### config.mk
export PLATFORM = asap7
export DESIGN_NAME = lc3_control_unit
export DESIGN_NICKNAME = d
export VERILOG_FILES = /design/src/rtl/lc3_control_unit.sv
export SDC_FILE = /design/constraint.sdc
export NUM_CORES = 1
export LEC_CHECK = 0
export ABC_CLOCK_PERIOD_IN_PS = 650
export BUFFER_PORTS_ARGS = -buffer_cell BUFx2_ASAP7_75t_R
export CORE_UTILIZATION = 55
export CORNER = BC
export CTS_CLUSTER_DIAMETER = 8
export DETAILED_ROUTE_END_ITERATION = 6
export PLACE_DENSITY = 0.8
export SYNTH_ARGS = -nofsm -noshare
export SYNTH_HDL_FRONTEND = slang
export SYNTH_SLANG_ARGS = --single-unit
export TNS_END_PERCENT = 10
### constraint.sdc
# times in ps, capacitances in fF
create_clock -name Clk -period 650 [get_ports Clk]
set_clock_uncertainty 15 [all_clocks]
set_input_delay 65 -clock Clk [delete_from_list [all_inputs] [get_ports Clk]]
set_output_delay 65 -clock Clk [all_outputs]
set_load 1 [all_outputs]
### src/rtl/lc3_control_unit.sv
// eLC-3 control unit: Moore FSM that sequences fetch/decode/execute and drives
// every datapath load, bus gate, mux select and RAM strobe from registered outputs.
module lc3_control_unit #(
   parameter int MEM_WAIT = 2
) (
   input  logic       Clk,
   input  logic       Reset,
   input  logic       Run,
   input  logic       Continue,
   input  logic [3:0] IR_15_12,
   input  logic       IR_5,
   input  logic       IR_11,
   input  logic       BEN,
   output logic       LD_MAR,
   output logic       LD_MDR,
   output logic       LD_IR,
   output logic       LD_BEN,
   output logic       LD_REG,
   output logic       LD_CC,
   output logic       LD_PC,
   output logic       GatePC,
   output logic       GateMDR,
   output logic       GateALU,
   output logic       GateMARMUX,
   output logic       ADDR1MUX,
   output logic [1:0] ADDR2MUX,
   output logic [1:0] PCMUX,
   output logic [1:0] DRMUX,
   output logic [1:0] SR1MUX,
   output logic       SR2MUX,
   output logic       MARMUX,
   output logic [1:0] ALUK,
   output logic       MIO_EN,
   output logic       Mem_RE,
   output logic       Mem_WE,
   output logic       Halted
);

   localparam int WAIT_W = (MEM_WAIT > 1) ? $clog2(MEM_WAIT) : 1;

   localparam int B_LD_MAR = 27, B_LD_MDR = 26, B_LD_IR = 25, B_LD_BEN = 24;
   localparam int B_LD_REG = 23, B_LD_CC = 22, B_LD_PC = 21, B_G_PC = 20;
   localparam int B_G_MDR = 19, B_G_ALU = 18, B_G_MM = 17, B_A1 = 16;
   localparam int B_A2 = 14, B_PCM = 12, B_DRM = 10, B_SR1 = 8, B_SR2 = 7;
   localparam int B_MARM = 6, B_ALUK = 4, B_MIO = 3, B_RE = 2, B_WE = 1, B_HALT = 0;

   typedef enum logic [4:0] {
      S_HALTED, S_FETCH1, S_FETCH2, S_FETCH3, S_DECODE,
      S_ADD, S_AND, S_NOT, S_BR1, S_BR_TAKEN, S_JMP,
      S_JSR1, S_JSR2_OFF, S_JSR2_REG,
      S_LDR_ADDR, S_STR_ADDR, S_LD_ADDR, S_ST_ADDR,
      S_MEMRD, S_WB, S_ST_MDR, S_MEMWR, S_LEA, S_PAUSE1, S_PAUSE2
   } state_t;

   state_t              r_state;
   state_t              w_next;
   logic [WAIT_W-1:0]   r_wait;
   logic [WAIT_W-1:0]   w_wait_next;
   logic                r_cont_q;
   logic [27:0]         r_out;
   logic                w_mem_state;
   logic                w_wait_done;
   logic                w_cont_rise;

   // Output word for the state being entered; registering it keeps outputs glitch-free.
   function automatic logic [27:0] f_decode(input state_t s, input logic ir5);
      logic [27:0] o;
      o = '0;
      case (s)
         S_HALTED:   o[B_HALT] = 1'b1;
         S_FETCH1:   begin o[B_G_PC] = 1'b1; o[B_LD_MAR] = 1'b1; o[B_LD_PC] = 1'b1; end
         S_FETCH2,
         S_MEMRD:    begin o[B_RE] = 1'b1; o[B_MIO] = 1'b1; o[B_LD_MDR] = 1'b1; end
         S_FETCH3:   begin o[B_G_MDR] = 1'b1; o[B_LD_IR] = 1'b1; end
         S_DECODE:   o[B_LD_BEN] = 1'b1;
         S_ADD, S_AND, S_NOT: begin
            o[B_SR1 +: 2] = 2'd1;
            o[B_SR2]      = (s == S_NOT) ? 1'b0 : ir5;
            o[B_ALUK +: 2] = (s == S_ADD) ? 2'd0 : (s == S_AND) ? 2'd1 : 2'd2;
            o[B_G_ALU] = 1'b1; o[B_LD_REG] = 1'b1; o[B_LD_CC] = 1'b1;
         end
         S_BR_TAKEN: begin o[B_A2 +: 2] = 2'd2; o[B_PCM +: 2] = 2'd2; o[B_LD_PC] = 1'b1; end
         S_JMP, S_JSR2_REG: begin
            o[B_SR1 +: 2] = 2'd1; o[B_A1] = 1'b1;
            o[B_PCM +: 2] = 2'd2; o[B_LD_PC] = 1'b1;
         end
         S_JSR1:     begin o[B_G_PC] = 1'b1; o[B_DRM +: 2] = 2'd1; o[B_LD_REG] = 1'b1; end
         S_JSR2_OFF: begin o[B_A2 +: 2] = 2'd3; o[B_PCM +: 2] = 2'd2; o[B_LD_PC] = 1'b1; end
         S_LDR_ADDR, S_STR_ADDR: begin
            o[B_SR1 +: 2] = 2'd1; o[B_A1] = 1'b1; o[B_A2 +: 2] = 2'd1;
            o[B_MARM] = 1'b1; o[B_G_MM] = 1'b1; o[B_LD_MAR] = 1'b1;
         end
         S_LD_ADDR, S_ST_ADDR: begin
            o[B_A2 +: 2] = 2'd2; o[B_MARM] = 1'b1; o[B_G_MM] = 1'b1; o[B_LD_MAR] = 1'b1;
         end
         S_WB:       begin o[B_G_MDR] = 1'b1; o[B_LD_REG] = 1'b1; o[B_LD_CC] = 1'b1; end
         S_ST_MDR:   begin o[B_ALUK +: 2] = 2'd3; o[B_G_ALU] = 1'b1; o[B_LD_MDR] = 1'b1; end
         S_MEMWR:    o[B_WE] = 1'b1;
         S_LEA: begin
            o[B_A2 +: 2] = 2'd2; o[B_MARM] = 1'b1; o[B_G_MM] = 1'b1;
            o[B_LD_REG] = 1'b1; o[B_LD_CC] = 1'b1;
         end
         default: ;
      endcase
      return o;
   endfunction

   assign w_mem_state = (r_state == S_FETCH2) || (r_state == S_MEMRD) || (r_state == S_MEMWR);
   assign w_wait_done = (r_wait == WAIT_W'(MEM_WAIT - 1));
   assign w_cont_rise = Continue & ~r_cont_q;
   assign w_wait_next = (w_mem_state && !w_wait_done) ? r_wait + WAIT_W'(1) : '0;

   always_comb begin
      w_next = r_state;
      case (r_state)
         S_HALTED:  if (Run) w_next = S_FETCH1;
         S_FETCH1:  w_next = S_FETCH2;
         S_FETCH2:  if (w_wait_done) w_next = S_FETCH3;
         S_FETCH3:  w_next = S_DECODE;
         S_DECODE: begin
            case (IR_15_12)
               4'b0001: w_next = S_ADD;
               4'b0101: w_next = S_AND;
               4'b1001: w_next = S_NOT;
               4'b0000: w_next = S_BR1;
               4'b1100: w_next = S_JMP;
               4'b0100: w_next = S_JSR1;
               4'b0110: w_next = S_LDR_ADDR;
               4'b0111: w_next = S_STR_ADDR;
               4'b0010: w_next = S_LD_ADDR;
               4'b0011: w_next = S_ST_ADDR;
               4'b1110: w_next = S_LEA;
               4'b1101: w_next = S_PAUSE1;
               default: w_next = S_FETCH1;
            endcase
         end
         S_BR1:      w_next = BEN ? S_BR_TAKEN : S_FETCH1;
         S_JSR1:     w_next = IR_11 ? S_JSR2_OFF : S_JSR2_REG;
         S_LDR_ADDR, S_LD_ADDR: w_next = S_MEMRD;
         S_STR_ADDR, S_ST_ADDR: w_next = S_ST_MDR;
         S_MEMRD:    if (w_wait_done) w_next = S_WB;
         S_ST_MDR:   w_next = S_MEMWR;
         S_MEMWR:    if (w_wait_done) w_next = S_FETCH1;
         // Continue held high on entry must be released and re-pressed to resume.
         S_PAUSE1:   if (w_cont_rise) w_next = S_PAUSE2;
         S_PAUSE2:   if (!Continue) w_next = S_FETCH1;
         S_ADD, S_AND, S_NOT, S_BR_TAKEN, S_JMP, S_JSR2_OFF, S_JSR2_REG, S_WB, S_LEA:
                     w_next = S_FETCH1;
         default:    w_next = S_HALTED;
      endcase
   end

   always_ff @(posedge Clk or posedge Reset) begin
      if (Reset) begin
         r_state  <= S_HALTED;
         r_wait   <= '0;
         r_cont_q <= 1'b0;
         r_out    <= 28'd1 << B_HALT;
      end else begin
         r_state  <= w_next;
         r_wait   <= w_wait_next;
         r_cont_q <= Continue;
         r_out    <= f_decode(w_next, IR_5);
      end
   end

   assign LD_MAR     = r_out[B_LD_MAR];
   assign LD_MDR     = r_out[B_LD_MDR];
   assign LD_IR      = r_out[B_LD_IR];
   assign LD_BEN     = r_out[B_LD_BEN];
   assign LD_REG     = r_out[B_LD_REG];
   assign LD_CC      = r_out[B_LD_CC];
   assign LD_PC      = r_out[B_LD_PC];
   assign GatePC     = r_out[B_G_PC];
   assign GateMDR    = r_out[B_G_MDR];
   assign GateALU    = r_out[B_G_ALU];
   assign GateMARMUX = r_out[B_G_MM];
   assign ADDR1MUX   = r_out[B_A1];
   assign ADDR2MUX   = r_out[B_A2 +: 2];
   assign PCMUX      = r_out[B_PCM +: 2];
   assign DRMUX      = r_out[B_DRM +: 2];
   assign SR1MUX     = r_out[B_SR1 +: 2];
   assign SR2MUX     = r_out[B_SR2];
   assign MARMUX     = r_out[B_MARM];
   assign ALUK       = r_out[B_ALUK +: 2];
   assign MIO_EN     = r_out[B_MIO];
   assign Mem_RE     = r_out[B_RE];
   assign Mem_WE     = r_out[B_WE];
   assign Halted     = r_out[B_HALT];

endmodule

==> results_dict.tcl, run 1 <==
set metrics [dict create \
    seq_area_frac_synth_pct 42.4 \
    drtIter0Drc 73 \
    max-clock-path-buffers 2 \
    gp_congestion 0.522 \
    grt_max_degree 31 \
    dpl.hpwl_um 354 \
    clock_sinks 30 \
    route.detailed.drc 0 \
    numCtsBuffers 5 \
    max_cap_violations 0 \
    num_rows 25 \
    period_needed_ps 297 \
    synthCells 199 \
    setup.worst_path.end_class "flip-flop" \
    final_common_cell "BUFx2" \
    slew_viol_final 0 \
    async_flop_share_pct 100 \
    cp.arrival_ps 308 \
    fp.dieW_um 8.99 \
    post-cts-setup-buffers 0 \
    worstHoldStart "Continue" \
    r2r_cells 7 \
    htreeDepth 2 \
    drtPass1Iterations 2 \
    clk_pin_slew_worst_paths_ps 22 \
    die_y_um 8.99 \
    crit_buf_inv 2 \
    critical_path.startpoint_type "flip-flop" \
    routed.top_layer "M5" \
    nNetsFinal 270 \
    yosysWarnings 1 \
    hold_depth 1 \
    crit_chain "INVx1 > AND3x1 > AO32x1 > OR3x1 > OR3x1 > INVx1 > AND3x1" \
    clock_latency_ps 37 \
    grt_pass1_wl_um 739 \
    slew_headroom_pct 42.6 \
    stdcell_count 310 \
    cts-root-buf "BUFx2" \
    whs_ps 14.9 \
    grt_pass1_vias 1675 \
    wl_per_cell_um 1.48 \
    finalWorstSetupSlack_ps 353 \
    syn_area_um2 26.8 \
    synth_flop_cell "DFFASRHQNx1" \
    criticalPathCategory "flip-flop to flip-flop" \
    p_leak_nw 16.3 \
    vias_per_cell 6.14 \
    p_per_area_nw_per_um2 10000 \
    slowest_delay_ps 75 \
    wl_m2_um 156 \
    final_cell_mix "BUFx2, INVx1, DFFASRHQNx1, TIEHIx1, AND2x2" \
    rrSetupSlack_ps 353 \
    finalSetupTns_ps 0 \
    power_w 0.000317 \
    area_growth_pct 18.1 \
    avgSynthCellArea_um2 0.135 \
    worst_pin_slew_ps 184 \
    hold_buffers 0 \
    critical_path_required_ps 661 \
    yosysUniqueCellTypes 37 \
    post-place-ws_ps 359 \
    slowest_stage "DFFASRHQNx1" \
    worst_ir_drop_vdd_uv 2240 \
    dp.cells 302 \
    worstHoldPathType "input port to flip-flop" \
    core_area_um2 46.7 \
    port-buffer-count 35 \
    hold_viol_final 0 \
    drive_gt1_share_pct 35.0 \
    clock.fmax_ghz 3.37 \
    diodes 0 \
    route.m4.wl_um 68 \
    rsz0062_at_grt "no" \
    overflow 0 \
    dr_wl_m3_um 215 \
    hold_end "r_cont_q$_DFF_PP0_" \
    num_vias 1903 \
    drt_wl_total_um 460 \
    cts_tree "done" \
    setup_violations 0 \
    die-area_um2 80.7 \
    start_util_pct 57.5 \
    status "complete, no violations" \
    grt_usage_pct 7.31 \
    ys_ff_latch 30 \
    crit_fanout 13 \
    r2r-end "r_out[0]$_DFF_PP1_" \
    path_delay_family "simple AND/OR/NAND/NOR gates" \
    min_period_over_period_pct 45.7 \
    cts_resized 0 \
    final_antenna_net_count 0 \
    timing.rr.start "r_state[0]$_DFF_PP0_" \
    io_pins 39 \
]
## flip-flops by register name, summed over array words and instances (netlist names)
name / flops
r_state: 5
r_wait: 1
r_out: 23
r_cont_q: 1
## cell usage after synthesis (all sizes together), types with 2 or more instances
cell       number  area share, %
AND2           16            5.6
BUF            13            5.1
AO221           8            4.5
OR2             5            1.6
AND5            3            2.0
XNOR2           2            1.2
OAI21           2           0.87
INV            39            6.7
AO21           12            3.9
AO32            3            1.3
OA21            9            3.4
NOR2            9            3.4
AND3           14            4.6
NAND2           9            2.9
OR3             6            2.0
OA211           4            1.7
AO22            2           0.98
AND4            7            2.7
DFFASRHQN      30             42
## cell type report
cell class              instances  area (um2)
fillers                       269        14.9
multi-input cells             115        12.2
flip-flops and latches         30        11.4
repair buffers                 35        2.55
inverters                      39        1.81
well taps                      50        1.46
tie cells                      33        1.44
clock buffers                   7       0.773
clock inverters                 1      0.0875
## per-stage QoR
stage	utilization, %	instance area, um2
final	68.0	31.7
after floorplan	-	28.2
after CTS	68.0	31.7
after detailed placement	66.1	30.9
after global placement	66.1	30.9
after global routing	68.0	31.7
## metal layers
layer	GRT usage, %	vias up
M7	0	-
M6	0	0
M5	3.24	0
M4	3.10	22
M3	13.6	153
M2	16.0	984
M1	-	744
## worst max-delay path by stage
stage	slack, ps	cells past startpoint	endpoint	from
finish	353	7	r_out[0]$_DFF_PP1_	r_state[0]$_DFF_PP0_
global route	348	7	r_out[0]$_DFF_PP1_	r_state[3]$_DFF_PP0_
CTS	357	7	r_out[0]$_DFF_PP1_	r_state[0]$_DFF_PP0_
detailed placement	359	7	r_out[0]$_DFF_PP1_	r_state[0]$_DFF_PP0_
global placement	358	7	r_out[0]$_DFF_PP1_	r_state[0]$_DFF_PP0_
floorplan	406	7	r_out[18]$_DFF_PP0_	r_state[3]$_DFF_PP0_
## logic make-up after synthesis
logic type / synth area share (%)
XOR/XNOR: 1.25
AND/OR/NAND/NOR: 26.3
buffers and inverters: 11.8
AO/OA/AOI/OAI: 18.0
flip-flops: 42.4
other: 0.326
## power breakdown
group | switching [W] | internal (W) | leakage, nW | total [W]
logic | 0.0000872 | 0.0000806 | 12.5 | 0.000168
registers | 0.0000185 | 0.0000779 | 3.13 | 0.0000964
clock network | 0.0000248 | 0.0000285 | 0.663 | 0.0000533
## worst reg2reg max path, delay by kind of cell, from the launching register on
family / cells / stage delay, ps
AO/OA/AOI/OAI: 1 / 26
buffers and inverters: 2 / 46
flip-flops: 1 / 75
AND/OR/NAND/NOR: 4 / 124
No activity file was read; power rests on OpenSTA's default activity.
==> run 2: changes to the inputs <==
--- a/config.mk
+++ b/config.mk
@@ -5,7 +5,7 @@
 export SDC_FILE = /design/constraint.sdc
 export NUM_CORES = 1
 export LEC_CHECK = 0
-export ABC_CLOCK_PERIOD_IN_PS = 650
+export ABC_CLOCK_PERIOD_IN_PS = 303
 export BUFFER_PORTS_ARGS = -buffer_cell BUFx2_ASAP7_75t_R
 export CORE_UTILIZATION = 55
 export CORNER = BC
==> constraint.sdc (replaced) <==
# times in ps, capacitances in fF
create_clock -name Clk -period 303 [get_ports Clk]
set_clock_uncertainty 15 [all_clocks]
set_input_delay 30.3 -clock Clk [delete_from_list [all_inputs] [get_ports Clk]]
set_output_delay 30.3 -clock Clk [all_outputs]
set_load 1 [all_outputs]
==> run 2 against run 1 <==
Against the previous run:
- the flow now finishes with violations (negative hold slack)
- cell count rose by 2.9%
- cell area up 2.3%
- routed wire length grew 1.5%
- utilization is 1.5 points higher
- clock power grew 110%
- largest power group unchanged
- sequential cell count unchanged
- die area unchanged
- critical path depth did not move
- sequential power up 100%
- hold slack lost 15 ps
==> results_dict.tcl, run 2 (synthesis gave the netlist of run 1 again) <==
set metrics [dict create \
    status "complete, but fails checks" \
    violations "negative hold slack" \
    combPwrFrac_pct 55.7 \
    route.detailed.drc 0 \
    htreeDepth 2 \
    seq_area_um2 11.4 \
    rsz0062_at_grt "no" \
    start_util_pct 57.5 \
    largestRegisters "r_out: 23 flops, r_state: 5 flops" \
    gp_congestion 0.520 \
    io_pins 39 \
    multi_input_area_um2 12.2 \
    cp.arrival_ps 300 \
    dpl.hpwl_um 365 \
    crit_fanout 12 \
    grt_max_degree 18 \
    min_period_over_period_pct 93.3 \
    post-cts-setup-buffers 0 \
    drive_gt1_share_pct 37.2 \
    die-area_um2 80.7 \
    p_clk_share_pct 16.3 \
    max-clock-path-buffers 2 \
    slew_headroom_pct 64.5 \
    power.share.sequential_pct 28.0 \
    whs_ps -0.0934 \
    crit_chain "INVx2 > AND2x2 > AND5x1 > OR3x1 > NOR2x2 > AND3x1 > AO221x1" \
    grt_pass1_vias 1726 \
    area_growth_pct 20.8 \
    port-buffer-count 35 \
    swShare_pct 40.3 \
    hold_viol_final 1 \
    clk_pin_slew_worst_paths_ps 21 \
    post-place-ws_ps 29.9 \
    fp.dieW_um 8.99 \
    p_leak_nw 16.9 \
    nNetsFinal 279 \
    drtIter0Drc 90 \
    path_delay_family "simple AND/OR/NAND/NOR gates" \
    finalWorstSetupSlack_ps 20.2 \
    slew_viol_final 0 \
    dr_wl_m3_um 224 \
    numCtsBuffers 5 \
    diodes 0 \
    p_per_area_nw_per_um2 21300 \
    internal_power_w 0.000412 \
    worstHoldPathType "input port to asynchronous set/reset pin" \
    final_antenna_net_count 0 \
    drt_wl_total_um 467 \
    hold_buffers 4 \
    fillCellCount 269 \
    clock_sinks 30 \
    worst_pin_slew_ps 114 \
    vias_per_cell 6.02 \
    cts_tree "done" \
    setup_violations 0 \
    route.m4.wl_um 65 \
    finalSetupTns_ps 0 \
    cts-root-buf "BUFx2" \
    final_cell_mix "BUFx2, INVx1, DFFASRHQNx1, TIEHIx1, AND2x2" \
    slowest_delay_ps 75 \
    wl_per_cell_um 1.46 \
    drtPass1Iterations 3 \
    crit_buf_inv 1 \
    p_switching_w 0.000278 \
    grt_pass1_wl_um 766 \
    clock_latency_ps 37 \
    worst_ir_drop_vdd_uv 3890 \
    slowest_stage "DFFASRHQNx1" \
    critical_path.startpoint_type "flip-flop" \
    critical_path_required_ps 320 \
    wl_m2_um 159 \
    clock.fmax_ghz 3.54 \
    setup.worst_path.end_class "flip-flop" \
    num_rows 25 \
    final_common_cell "BUFx2" \
    period_needed_ps 283 \
    core_area_um2 46.7 \
    criticalPathCategory "flip-flop to flip-flop" \
    num_vias 1920 \
    max_cap_violations 0 \
    die_y_um 8.99 \
    grt_usage_pct 7.53 \
    largest_register_ff_count 23 \
    cts_resized 0 \
    regMostFlops "r_out" \
    overflow 0 \
]
-- run 2: cell types whose count changed in the layout (fill, tap and decap cells not counted) --
cell / change
INVx4: -1
BUFx3: +5
BUFx2: +5
-- run 2: layout make-up --
class	instances	area share [%]
clock buffer	8	2.61
inverter	39	5.58
multi-input combinational	115	37.7
sequential	30	35.1
tap	50	4.50
tie	33	4.45
timing repair buffer	44	10.1
-- run 2: through the flow --
stage / std cells / util, % / power (W) / cell area (um2)
after floorplan: 230 / - / 0.000533 / 28.2
after global placement: 307 / 67.1 / 0.000577 / 31.3
after detailed placement: 307 / 67.1 / 0.000579 / 31.3
after CTS: 319 / 69.5 / 0.000691 / 32.4
after global routing: 319 / 69.5 / 0.000714 / 32.4
final: 319 / 69.5 / 0.000689 / 32.4
-- run 2: worst paths after layout --
check                                           from  slack (ps)  cells after the start                  end
max in group asynchronous                      Reset         208                      3   r_out[8]$_DFF_PP0_
worst min register to register      r_wait$_DFF_PP0_          44                      1     r_wait$_DFF_PP0_
worst max register to register  r_state[4]$_DFF_PP0_          20                      7  r_out[22]$_DFF_PP0_
min in group Clk                            Continue           6                      3   r_cont_q$_DFF_PP0_
worst min-delay path                           Reset       -0.09                      2  r_out[24]$_DFF_PP0_
worst max-delay path            r_state[4]$_DFF_PP0_          20                      7  r_out[22]$_DFF_PP0_
-- run 2: power groups by stage --
stage,sequential (W),combinational [W],clock (W)
floorplan,0.000190,0.000343,0
global placement,0.000196,0.000382,0
detailed placement,0.000196,0.000383,0
CTS,0.000192,0.000384,0.000114
global route,0.000195,0.000401,0.000118
finish,0.000193,0.000384,0.000113
-- run 2: layer usage --
layer / track usage [%] / part of all wire (%)
M2: 15.9 / 34
M3: 14.6 / 48
M4: 3.78 / 14
M5: 2.64 / 3.6
M6: 0 / 0
M7: 0 / 0
==> run 3: changes to the inputs <==
--- a/config.mk
+++ b/config.mk
@@ -5,13 +5,15 @@
 export SDC_FILE = /design/constraint.sdc
 export NUM_CORES = 1
 export LEC_CHECK = 0
+export ABC_AREA = 1
 export ABC_CLOCK_PERIOD_IN_PS = 303
 export BUFFER_PORTS_ARGS = -buffer_cell BUFx2_ASAP7_75t_R
 export CORE_UTILIZATION = 55
 export CORNER = BC
+export CTS_BUF_LIST = BUFx4_ASAP7_75t_R BUFx8_ASAP7_75t_R
 export CTS_CLUSTER_DIAMETER = 8
 export DETAILED_ROUTE_END_ITERATION = 6
-export PLACE_DENSITY = 0.8
+export PLACE_DENSITY = 0.79
 export SYNTH_ARGS = -nofsm -noshare
 export SYNTH_HDL_FRONTEND = slang
 export SYNTH_SLANG_ARGS = --single-unit
==> run 3 against run 2 <==
Against the previous run:
- the flow now finishes without violations
- cell count grew 25%
- worst setup slack improved by 3.4 ps
- hold slack improved by 0.82 ps
- first-iteration DRC count down 91%
- sequential cell count stayed put
- register-to-register slack better by 3 ps
- area after synthesis up 28%
- clock power about the same
- sequential power grew 16%
- critical endpoint is now r_out[23]$_DFF_PP0_
- highest routed layer unchanged
==> results_dict.tcl, run 3 <==
set metrics [dict create \
    status "complete, no violations" \
    num_vias 2114 \
    netlist_top_cells_area "DFFASRHQNx1, NAND2x1, NOR2x1" \
    post-cts-setup-buffers 0 \
    num_rows 28 \
    io_pins 39 \
    largestRegisters "r_out: 23 flops, r_state: 5 flops" \
    area_growth_pct 17.6 \
    clk_pin_slew_worst_paths_ps 16 \
    start_util_pct 57.8 \
    max_cap_violations 0 \
    yosysWarnings 1 \
    synth_top_area_share_pct 33.2 \
    htreeDepth 2 \
    setup_violations 0 \
    clock_latency_ps 40 \
    p_per_area_nw_per_um2 29400 \
    syn_area_um2 34.2 \
    critical_path.startpoint_type "flip-flop" \
    fin_area_um2 40.3 \
    drt_wl_total_um 523 \
    synth_largest_area_cell "DFFASRHQNx1" \
    crit_buf_inv 3 \
    max-clock-path-buffers 2 \
    grt_usage_pct 6.92 \
    gp_congestion 0.540 \
    yosysUniqueCellTypes 29 \
    overflow 0 \
    async_flop_share_pct 100 \
    slew_headroom_pct 76.7 \
    seq_area_frac_synth_pct 33.2 \
    numCtsBuffers 5 \
    final_cell_mix "INVx1, BUFx2, NAND2x1" \
    grt_pass1_vias 2068 \
    cts_tree "done" \
    drtPass1Iterations 2 \
    die_y_um 9.89 \
    vias_per_cell 5.31 \
    synth_flop_cell "DFFASRHQNx1" \
    diodes 0 \
    route.m4.wl_um 43 \
    ys_ff_latch 30 \
    port-buffer-count 35 \
    cp.arrival_ps 291 \
    worst_ir_drop_vdd_uv 8440 \
    cts-root-buf "BUFx4" \
    largest_register_ff_count 23 \
    period_needed_ps 279 \
    setup.worst_path.end_class "flip-flop" \
    clock_sinks 30 \
    cts_resized 0 \
    hold_viol_final 0 \
    synthCells 269 \
    clock.fmax_ghz 3.58 \
    crit_chain "NAND2x1 > NOR2x2 > NAND2x1 > INVx2 > NOR2x1 > NAND2x2 > NOR2x2 > INVx3 > AOI211x1 > INVx2 > NAND2x1" \
    fp.dieW_um 9.89 \
    wl_per_cell_um 1.31 \
    p_leak_nw 20.8 \
    hold_buffers 5 \
    slowest_delay_ps 71 \
    fillCellCount 304 \
    synth_most_common_cell "INVx1" \
    grt_pass1_wl_um 884 \
    avgSynthCellArea_um2 0.127 \
    crit_fanout 7 \
    wl_m2_um 204 \
    slowest_stage "DFFASRHQNx1" \
    ys_top_cells_by_count "INVx1, NAND2x1, NOR2x1" \
    grt_max_degree 20 \
    route.detailed.drc 0 \
    path_delay_family "simple AND/OR/NAND/NOR gates" \
    drtIter0Drc 8 \
    final_antenna_net_count 0 \
    core_area_um2 59.2 \
    regMostFlops "r_out" \
    dr_wl_m3_um 256 \
    dpl_cell_area_um2 39.1 \
    min_period_over_period_pct 92.2 \
    drive_gt1_share_pct 32.2 \
    whs_ps 0.723 \
    dpl.hpwl_um 457 \
    critPathMostFrequentCell "NAND2x1" \
    utilization_pct 68.0 \
    slew_viol_final 0 \
    criticalPathCategory "flip-flop to flip-flop" \
    nNetsFinal 352 \
    die-area_um2 97.8 \
    worstHoldPathType "input port to flip-flop" \
    critical_path_required_ps 315 \
    final_common_cell "INVx1" \
    rsz0062_at_grt "no" \
    finalSetupTns_ps 0 \
    worst_pin_slew_ps 74.7 \
]
[run 3: cell count changes in the layout (fill, tap and decap cells not counted), moves of 8 or more]
| cell | previous run | this run |
|---|---|---|
| INVx1 | 35 | 47 |
| NAND2x2 | 0 | 10 |
| INVx2 | 2 | 10 |
| AO21x1 | 12 | 4 |
| OAI21x1 | 2 | 11 |
| AOI21x1 | 1 | 11 |
| NAND2x1 | 9 | 38 |
| AND3x1 | 13 | 3 |
| NAND3x1 | 0 | 12 |
| NOR2x1 | 7 | 36 |
| NOR2x2 | 2 | 12 |
[run 3: path summary, 6_finish.rpt]
path | from | endpoint | slack, ps | depth (start not counted)
worst min-delay path | Continue | r_cont_q$_DFF_PP0_ | 0.7 | 3
worst max register to register | r_state[2]$_DFF_PP0_ | r_out[23]$_DFF_PP0_ | 24 | 11
worst min register to register | r_wait$_DFF_PP0_ | r_out[19]$_DFF_PP0_ | 44 | 1
worst max-delay path | r_state[2]$_DFF_PP0_ | r_out[23]$_DFF_PP0_ | 24 | 11
max in group asynchronous | Reset | r_cont_q$_DFF_PP0_ | 216 | 4
min in group asynchronous | Reset | r_out[16]$_DFF_PP0_ | 0.9 | 3
[run 3: tightest hold or removal path, cell delays in order]
cell and delay, ps:
BUFx2 10, BUFx2 14, BUFx2 14
[run 3: logic make-up (layout without fill, tap and decap cells)]
family | after synthesis | after routing | share of synthesized area, %
other | 2 | 33 | 0.256
AOI/OAI and AO/OA | 31 | 31 | 10.3
and+or+nand+nor | 130 | 130 | 42.8
xor gates and xnor gates | 1 | 1 | 0.468
buffers and inverters | 75 | 117 | 12.9
DFF | 30 | 30 | 33.2
[run 3: power breakdown]
part | total (W) | switching, W | internal [W]
clock network | 0.000113 | 0.0000556 | 0.0000573
logic | 0.000845 | 0.000573 | 0.000271
registers | 0.000224 | 0.0000332 | 0.000191
total | 0.00118 | 0.000662 | 0.000519
[run 3: layer usage]
layer  vias up  GRT usage, %  share of wire, %
M7           -             0                 0
M6           0             0                 0
M5           0          2.24               3.4
M4          23          2.40               8.2
M3          78          13.9                49
M2        1119          15.3                39
M1         894             -                 -
[run 3: cell type report]
cell class / instances / area, um2 / area share [%]
Inverter: 63 / 3.18 / 7.90
Clock inverter: 2 / 0.146 / 0.362
Multi-Input combinational cell: 162 / 18.4 / 45.6
Clock buffer: 6 / 0.685 / 1.70
Timing Repair Buffer: 46 / 3.44 / 8.55
Tap cell: 56 / 1.63 / 4.06
Sequential cell: 30 / 11.4 / 28.3
Tie cell: 33 / 1.44 / 3.59
[run 3: stage by stage]
step | instances | total power, W | setup WS [ps]
5_1_grt | 398 | 0.00123 | 14.4
2_1_floorplan | 300 | 0.000989 | 63.1
3_3_place_gp | 385 | 0.00107 | 27.4
4_1_cts | 398 | 0.00119 | 23.9
3_5_place_dp | 385 | 0.00107 | 27.6
6_report | 398 | 0.00118 | 23.5
